[src/rtl/au_pkg.sv]
// Shared constants, opcodes, FSM state type and saturation helper for the AU executor.
// Optional divider is selected with the AU_DIV_EN macro.
package au_pkg;

    localparam int unsigned DATA_W   = 16;
    localparam int unsigned FRAC_W   = 8;
    localparam int unsigned REG_N    = 32;
    localparam int unsigned DIV_ITER = 24;

    localparam logic [1:0] OP_ADD = 2'b00;
    localparam logic [1:0] OP_SUB = 2'b01;
    localparam logic [1:0] OP_MUL = 2'b10;
    localparam logic [1:0] OP_DIV = 2'b11;

    typedef enum logic [1:0] {
        ST_IDLE = 2'd0,
        ST_EXEC = 2'd1,
        ST_DONE = 2'd2
    } au_state_t;

    // Clamp a wide signed intermediate into the signed 16-bit Q8.8 range.
    function automatic logic [DATA_W-1:0] sat16(input logic signed [33:0] v);
        if (v > 34'sd32767) begin
            return 16'h7FFF;
        end else if (v < -34'sd32768) begin
            return 16'h8000;
        end else begin
            return v[DATA_W-1:0];
        end
    endfunction

endpackage

[src/rtl/au_divider.sv]
// Iterative 24-step restoring divider: (dividend<<8)/divisor on magnitudes.
// Present only when AU_DIV_EN is defined.
`ifdef AU_DIV_EN
module au_divider
    import au_pkg::*;
(
    input  logic                     clk,
    input  logic                     rst,
    input  logic                     start,
    input  logic [DATA_W-1:0]        dividend,
    input  logic [DATA_W-1:0]        divisor,
    output logic                     done,
    output logic [DATA_W+FRAC_W-1:0] quotient
);

    logic                     running;
    logic [4:0]               cnt;
    logic [DATA_W-1:0]        rem;
    logic [DATA_W-1:0]        dsr;
    logic [DATA_W+FRAC_W-1:0] dvd;

    logic [DATA_W:0]          shift;
    logic                     ge;
    logic [DATA_W-1:0]        rem_n;
    logic [DATA_W+FRAC_W-1:0] dvd_n;

    // Quotient bits are shifted into the dividend register as its bits drain out.
    always_comb begin
        shift = {rem, dvd[DATA_W+FRAC_W-1]};
        ge    = shift >= {1'b0, dsr};
        rem_n = ge ? 16'(shift - {1'b0, dsr}) : shift[DATA_W-1:0];
        dvd_n = {dvd[DATA_W+FRAC_W-2:0], ge};
    end

    // done flags the edge that performs the final step; quotient is that step's result.
    assign done     = running && (cnt == 5'(DIV_ITER - 1));
    assign quotient = dvd_n;

    always_ff @(posedge clk or posedge rst) begin
        if (rst) begin
            running <= 1'b0;
            cnt     <= '0;
            rem     <= '0;
            dsr     <= '0;
            dvd     <= '0;
        end else if (start) begin
            running <= 1'b1;
            cnt     <= '0;
            rem     <= '0;
            dsr     <= divisor;
            dvd     <= {dividend, {FRAC_W{1'b0}}};
        end else if (running) begin
            rem     <= rem_n;
            dvd     <= dvd_n;
            cnt     <= cnt + 5'd1;
            if (done) begin
                running <= 1'b0;
            end
        end
    end

endmodule
`endif

[src/rtl/au_executor.sv]
// Arithmetic unit executor: 32x16 Q8.8 register file, ADD/SUB/MUL/DIV with saturation.
// AU_DIV_EN includes the iterative divider; without it DIV flags div_zero and returns 0.
module au_executor
    import au_pkg::*;
(
    input  logic              clk,
    input  logic              rst,
    input  logic [4:0]        ctl_a,
    input  logic [4:0]        ctl_b,
    input  logic [1:0]        ctl_c,
    input  logic [1:0]        ctl_d,
    input  logic              ctl_e,
    input  logic              ctl_f,
    output logic              continue_o,
    output logic              busy,
    output logic [15:0]       result,
    output logic              div_zero,
    output logic              start_drop,
    input  logic              host_we,
    input  logic [4:0]        host_waddr,
    input  logic [15:0]       host_wdata,
    input  logic [4:0]        host_raddr,
    output logic [15:0]       host_rdata
);

    logic [DATA_W-1:0] regs [REG_N];
    au_state_t         state;
    logic [DATA_W-1:0] op_a, op_b;
    logic [1:0]        op_d;
    logic              op_f;
    logic [4:0]        op_dst;

    logic              start_ok, complete, dz, wb_ok, wb;
    logic signed [33:0] a_x, b_x;
    logic [DATA_W-1:0] alu_res, div_res;
    logic              dbg_unused;

    assign dbg_unused = ^ctl_c;
    assign start_ok   = (state == ST_IDLE) && ctl_e;
    assign busy       = (state != ST_IDLE);

`ifdef AU_DIV_EN
    logic                     div_done;
    logic [DATA_W+FRAC_W-1:0] div_q;
    logic [DATA_W-1:0]        rd_a, rd_b;
    logic signed [33:0]       q_x;

    assign rd_a = regs[ctl_a];
    assign rd_b = regs[ctl_b];

    au_divider u_div (
        .clk      (clk),
        .rst      (rst),
        .start    (start_ok && (ctl_d == OP_DIV)),
        .dividend (rd_a[DATA_W-1] ? 16'(-rd_a) : rd_a),
        .divisor  (rd_b[DATA_W-1] ? 16'(-rd_b) : rd_b),
        .done     (div_done),
        .quotient (div_q)
    );

    always_comb begin
        q_x      = $signed({10'b0, div_q});
        dz       = (op_b == '0);
        div_res  = dz ? (op_a[DATA_W-1] ? 16'h8000 : 16'h7FFF)
                      : sat16((op_a[DATA_W-1] ^ op_b[DATA_W-1]) ? -q_x : q_x);
        complete = (state == ST_EXEC) && ((op_d != OP_DIV) || div_done);
        wb_ok    = op_f;
    end
`else
    always_comb begin
        dz       = 1'b1;
        div_res  = '0;
        complete = (state == ST_EXEC);
        wb_ok    = op_f && (op_d != OP_DIV);
    end
`endif

    always_comb begin
        a_x     = $signed({{18{op_a[DATA_W-1]}}, op_a});
        b_x     = $signed({{18{op_b[DATA_W-1]}}, op_b});
        alu_res = '0;
        case (op_d)
            OP_ADD:  alu_res = sat16(a_x + b_x);
            OP_SUB:  alu_res = sat16(a_x - b_x);
            OP_MUL:  alu_res = sat16((a_x * b_x) >>> FRAC_W);
            default: alu_res = div_res;
        endcase
    end

    assign wb = complete && wb_ok;

    always_ff @(posedge clk or posedge rst) begin
        if (rst) begin
            state      <= ST_IDLE;
            op_a       <= '0;
            op_b       <= '0;
            op_d       <= '0;
            op_f       <= 1'b0;
            op_dst     <= '0;
            continue_o <= 1'b0;
            result     <= '0;
            div_zero   <= 1'b0;
            start_drop <= 1'b0;
            host_rdata <= '0;
            for (int unsigned i = 0; i < REG_N; i++) begin
                regs[i] <= '0;
            end
        end else begin
            continue_o <= complete;
            host_rdata <= regs[host_raddr];
            if (ctl_e && (state != ST_IDLE)) begin
                start_drop <= 1'b1;
            end
            // Single write port: the AU writeback wins and a coincident host write is lost.
            if (wb) begin
                regs[op_dst] <= alu_res;
            end else if (host_we) begin
                regs[host_waddr] <= host_wdata;
            end
            case (state)
                ST_IDLE: begin
                    if (ctl_e) begin
                        op_a   <= regs[ctl_a];
                        op_b   <= regs[ctl_b];
                        op_d   <= ctl_d;
                        op_f   <= ctl_f;
                        op_dst <= ctl_a;
                        state  <= ST_EXEC;
                    end
                end
                ST_EXEC: begin
                    if (complete) begin
                        result <= alu_res;
                        if ((op_d == OP_DIV) && dz) begin
                            div_zero <= 1'b1;
                        end
                        state <= ST_DONE;
                    end
                end
                default: state <= ST_IDLE;
            endcase
        end
    end

endmodule

[config.mk]
export PLATFORM = asap7
export DESIGN_NAME = au_executor
export DESIGN_NICKNAME = d
export VERILOG_FILES = /design/src/rtl/au_pkg.sv /design/src/rtl/au_divider.sv /design/src/rtl/au_executor.sv
export SDC_FILE = /design/constraint.sdc
export NUM_CORES = 2
export LEC_CHECK = 0
export ABC_AREA = 1
export BUFFER_PORTS_ARGS = -buffer_cell BUFx4_ASAP7_75t_R
export CAP_MARGIN = 20
export CORE_UTILIZATION = 52
export CORNER = BC
export DETAILED_ROUTE_END_ITERATION = 10
export GPL_TIMING_DRIVEN = 1
export PLACE_DENSITY = 0.7
export SKIP_CTS_REPAIR_TIMING = 1
export SLEW_MARGIN = 20
export SYNTH_ARGS = -nofsm -noshare
export SYNTH_HDL_FRONTEND = slang
export SYNTH_SLANG_ARGS = --single-unit
[constraint.sdc]
# times in ps, capacitances in fF
create_clock -name clk -period 1250 [get_ports clk]
set_input_delay 0 -clock clk [delete_from_list [all_inputs] [get_ports clk]]
set_output_delay 0 -clock clk [all_outputs]
set_load 5 [all_outputs]
# Yosys cells after proc, flatten, opt, wreduce, memory -nomap -nowiden
# Index checks and enable logic that the tools add are counted.
[word_totals]
out_inout_bits = 36
regBits = 589
input_bits = 45
elab_cells = 107
[op_classes]
n_reduce_logical = 11
eq_ne = 6
order_cmp = 13
mux = 26
n_bitwise = 5
add_sub_neg = 2
n_mul = 1
[op_table]
columns = ["op", "n"]
rows = [
  ["bitwise mux 512 bit", 2],
  ["2-to-1 mux 512 bit", 2],
  ["binary-select mux 16 bit (select 5 bit)", 3],
  ["2-to-1 mux 16 bit", 14],
  ["demux 16 bit (select 5 bit)", 2],
  ["case mux 16 bit (3 select lines)", 1],
  ["greater-than comparator 17 x 16 -> 1 bit (second input constant)", 2],
  ["less-than comparator 17 x 16 -> 1 bit (second input constant)", 2],
  ["multiplier 16 x 16 -> 32 bit", 1],
  [">= comparator 6 bit (second input constant)", 5],
  ["NOT 5 -> 6 bit", 5],
  ["greater-than comparator 24 x 16 -> 1 bit (second input constant)", 1],
  ["less-than comparator 24 x 16 -> 1 bit (second input constant)", 1],
  ["adder 16 x 16 -> 17 bit", 1],
  ["subtractor 16 x 16 -> 17 bit", 1],
  ["less-than comparator 6 x 1 -> 1 bit (second input constant)", 2],
  ["logical AND 1 bit", 5],
  ["== test 2 x 1 -> 1 bit (second input constant)", 2],
  ["== test 2 bit (second input constant)", 2],
  ["logical NOT 2 bit", 2],
  ["inequality test 2 bit (second input constant)", 2],
  ["case mux 2 bit (2 select lines)", 1],
  ["AND reduction 2 bit", 2],
  ["nonzero test 2 bit", 2],
  ["2-to-1 mux 2 bit", 1],
]

# Depth between registers and ports, before layout
[depth]
ltp_word = 8
ltp_mapped = 36
mapped_depth_nobuf = 32

# Worst setup path after synthesis
# OpenSTA, ideal clock, no wires.
[synth_path]
path_kind = "flip-flop to flip-flop"
start = "register op_b[3]"
end = "register result[11]"
setup_ps = 15.6
t_arrival_ps = 700.0
slack_ps = 534.4
path_stages_with_launch = 30
required_ps = 1234.4
n_path_buf = 4
synth_period_minus_slack_ps = 715.6
path_cell_list = "DFFASRHQNx1 > BUFx4f > BUFx2 > NOR2x1 > FAx1 > INVx1 > FAx1 > FAx1 > FAx1 > INVx1 > FAx1 > INVx1 > FAx1 > XOR2x2 > AND2x2 > AND2x2 > INVx1 > OAI21x1 > AOI21x1 > AOI21x1 > XNOR2x2 > INVx1 > NOR2x1 > NAND3x1 > OAI21x1 > BUFx6f > AOI21x1 > OAI21x1 > BUFx6f > OAI21x1"
[synth_via]
elab_chain_cells = 5
elab_cells_between_ends = 16
cone_classes = "add/sub: 2; mul: 1; order compare: 6; mux: 7"
[synth_lines]
columns = ["element", "line_no", "rtl"]
rows = [
  ["from (decl)", "au_executor.sv:28", "logic [DATA_W-1:0] op_a, op_b;"],
  ["from (signal assigned)", "au_executor.sv:124", "op_b <= regs[ctl_b];"],
  ["multiplier 16 x 16 -> 32 bit (tied with other cells)", "au_executor.sv:85", "OP_MUL: alu_res = sat16((a_x * b_x) >>> FRAC_W);"],
  ["less-than comparator 24 x 16 -> 1 bit or less-than comparator 17 x 16 -> 1 bit (tied branches)", "au_pkg.sv:25", "end else if (v < -34'sd32768) begin"],
  ["2-to-1 mux 16 bit", "au_pkg.sv:25", ""],
  ["2-to-1 mux 16 bit", "au_pkg.sv:23", "if (v > 34'sd32767) begin"],
  ["case mux 16 bit (3 select lines) (*)", "au_executor.sv:82", "case (op_d)"],
  ["to (signal assigned)", "au_executor.sv:133", "result <= alu_res;"],
  ["to (decl)", "au_executor.sv:16", "output logic [15:0] result,"],
]
# Mark *: on every way between the ends. The rest lies on a longest branch, timed or not.
# A chain may end at the register's enable or synchronous reset.

# Worst setup path in the final report
[layout_path]
start = "register op_b[6]"
end = "register regs[299] (netlist bit)"
[layout_via]
elab_chain_cells = 7
elab_cells_between_ends = 18
cone_classes = "add/sub: 2; mul: 1; order compare: 6; mux: 9"
[layout_lines]
columns = ["element", "line_no", "rtl"]
rows = [
  ["multiplier 16 x 16 -> 32 bit (tied with other cells)", "au_executor.sv:85", ""],
  ["less-than comparator 24 x 16 -> 1 bit or less-than comparator 17 x 16 -> 1 bit (tied branches)", "au_pkg.sv:25", ""],
  ["2-to-1 mux 16 bit", "au_pkg.sv:25", ""],
  ["2-to-1 mux 16 bit", "au_pkg.sv:23", ""],
  ["case mux 16 bit (3 select lines) (*)", "au_executor.sv:82", ""],
  ["bitwise mux 512 bit (*)", "au_executor.sv:116", "regs[op_dst] <= alu_res;"],
  ["2-to-1 mux 512 bit (*)", "au_executor.sv:115", "if (wb) begin"],
  ["to (signal, indexed assignment)", "au_executor.sv:116", ""],
  ["to (signal, indexed assignment)", "au_executor.sv:118", "regs[host_waddr] <= host_wdata;"],
  ["to (decl)", "au_executor.sv:26", "logic [DATA_W-1:0] regs [REG_N];"],
]
# Marks and branches as above.

==> out/results.ini <==
[outcome]
status=complete, no violations

[cts]
cts_buffers=35
clk_latency_ps=83
cts_tree=built
path_clk_slew_ps=17
ctsRootBufferMaster=BUFx8
cts.path.max_buffers=3
cts.sinks=589
h-tree-depth=2

[synth]
netlist_area_sq_um=866
synth_top_cells_by_area=DFFASRHQNx1, AO21x1, OAI21x1
synth_top_area_share_pct=25.8
ys_ff_latch=589
synth_compound_area_share_pct=43.9
synthXorXnorAreaFrac_pct=3.35
yosysSeqAreaShare_pct=25.8
synth_comb_area_leader=compound AO/OA/AOI/OAI gates
yosys.area.top_type=DFFASRHQNx1
avgSynthCellArea_sq_um=0.121
yosys_warnings=1
netlist_instances=7168
synthAdderAreaFrac_pct=5.80
ys_types=43
yosys.area_share.simple_pct=11.1

[critical_path]
worstPathRequired_ps=1316
path_max_fanout=17
cp-end-kind=flip-flop
worst-setup-path-type=reg2reg
startpoint_type=flip-flop
slowest_delay_ps=98
crit_arrival_ps=1041
slowest_stage=DFFASRHQNx1

[floorplan]
pin_count=81
die-width_um=42.8
die_y_um=42.8
core_area_sq_um=1650
start_util_pct=52.4
rows=150
dieArea_sq_um=1830

[drt]
wl_per_cell_um=3.85
first_pass_iters=5
wl_m4_um=5580
drc=0
vias_per_cell=9.57
drtAntennaViolNets=0
wl_m3_um=14400
wl_m2_um=7770
routed_wl_um=29400
drtIter0Drc=1813
num_vias=73300

[final_layout]
fillCellCount=8922
antenna_cells=0
drive_gt1_share_pct=17.0
syn2layout_area_growth_pct=1.73
num-nets-final=7533

[job]
maxCapViolCount=0

[sta]
fin_setup_tns_ps=0
fmax_ghz=1.03
post-route-period-util_pct=78.0
final.min_clock_period_ps=975
fin_worst_skew_ps=10.5
hold_viol=0
setup_viol=0
grt_setup_unrepaired=false
slew_headroom_pct=3.42
timing.final.ws_setup_ps=275
slew_violations=0
worstMarginPinSlew_ps=309

[placement]
place.gp.congestion=0.642
portBuffers=78
preCtsSetupSlack_ps=291
dp_hpwl_um=18400

[grt]
grt_pass1_vias=61600
grtUsageTotal_pct=18.5
grt_pass1_wl_um=40900
gr-total-overflow=0
grt_max_degree=128

[hold_path]
hp-class=in2async

## cell type report
type | instances | area [sq um] | share of cell area [%]
Multi-Input combinational cell | 5191 | 555 | 63.1
Sequential cell | 589 | 223 | 25.3
Inverter | 626 | 27.8 | 3.15
Tie cell | 589 | 25.8 | 2.92
Timing Repair Buffer | 221 | 22.2 | 2.52
Clock buffer | 55 | 14.2 | 1.61
Tap cell | 376 | 11.0 | 1.24
Clock inverter | 8 | 1.20 | 0.136
## worst max-delay path: cells and delay by family, from the launching register on
family	cells	cell delay, ps
buffers and inverters	6	173
AND/OR/NAND/NOR	7	104
AO/OA/AOI/OAI	8	235
flip-flops	1	98
XOR/XNOR	3	95
adder cells (fa/ha/maj)	5	202
## cells in the final DEF (no fill, tap or decap), types with 37 or more instances in the layout
master,synthesis,final
AND2x2,167,167
AND3x1,113,113
AO21x1,1642,1642
AO221x1,42,42
AO32x1,60,60
AOI21x1,642,642
BUFx16f,0,37
BUFx2,675,45
BUFx3,33,81
BUFx4,7,75
DFFASRHQNx1,589,589
FAx1,235,235
INVx1,619,609
NAND2x1,293,293
NOR2x1,377,377
OA21x2,520,520
OAI21x1,716,716
TIEHIx1,1,589
XOR2x2,144,144
## cell families after synthesis
family | after synthesis
other | 1
adders and majority gates | 252
AOI/OAI and AO/OA | 3708
and+or+nand+nor | 1051
DFF | 589
xor gates and xnor gates | 180
buffers and inverters | 1387
## layer usage
layer / vias to the layer above / global-route usage [%] / part of all wire, %
M6: 4 / 0.00334 / 0.12
M5: 52 / 6.14 / 5.6
M7: - / 0.0869 / 0.051
M1: 23500 / - / -
M2: 40700 / 38.1 / 26
M3: 8034 / 38.1 / 49
M4: 984 / 8.16 / 19
## worst paths after layout
check / cells past startpoint / end / slack (ps) / from
worst max-delay path: 29 / regs[299]$_DFFE_PP0P_ / 275 / op_b[6]$_DFFE_PP0P_
worst min-delay path: 7 / regs[461]$_DFFE_PP0P_ / 0.4 / rst
worst max register to register: 29 / regs[299]$_DFFE_PP0P_ / 275 / op_b[6]$_DFFE_PP0P_
worst min register to register: 2 / result[4]$_DFFE_PP0P_ / 47 / result[4]$_DFFE_PP0P_
max in group asynchronous: 8 / regs[21]$_DFFE_PP0P_ / 1027 / rst
min in group clk: 5 / op_b[11]$_DFFE_PP0P_ / 2 / ctl_b[3]
## flip-flops by register name, summed over array words and instances, names as in the netlist
register	flops
state	2
op_dst	5
regs	512
op_b	16
start_drop	1
host_rdata	16
continue_o	1
div_zero	1
op_d	2
op_f	1
result	16
op_a	16
## synthesized netlist by cell type, drive strengths merged
library cell	instances
FA	235
OA22	13
AND3	113
OR3	3
NAND3	29
OA211	19
BUF	761
INV	626
XOR2	152
OAI21	716
OR5	32
OAI22	16
AOI22	3
AO221	42
AO21	1642
AO32	60
DFFASRHQN	589
NOR2	389
AND2	168
AOI221	2
NAND2	294
MAJ	17
XNOR2	28
TIEHI	1
AOI21	642
OR2	22
AO22	20
OA21	520
OR4	1
AOI211	13
## stage by stage
| stage | std cells | area (sq um) | hold slack (ps) | utilization (%) |
|---|---|---|---|---|
| after floorplan | 7756 | 892 | 2.34 | - |
| after global placement | 7544 | 860 | 23.1 | 52.1 |
| after detailed placement | 7547 | 861 | 22.9 | 52.1 |
| after CTS | 7610 | 876 | -63.0 | 53.1 |
| after global routing | 7655 | 881 | 0.529 | 53.3 |
| final | 7655 | 881 | 0.419 | 53.3 |
Power is not shown: default switching activity piles up to over one toggle a cycle in this logic, so the estimate is an artifact.
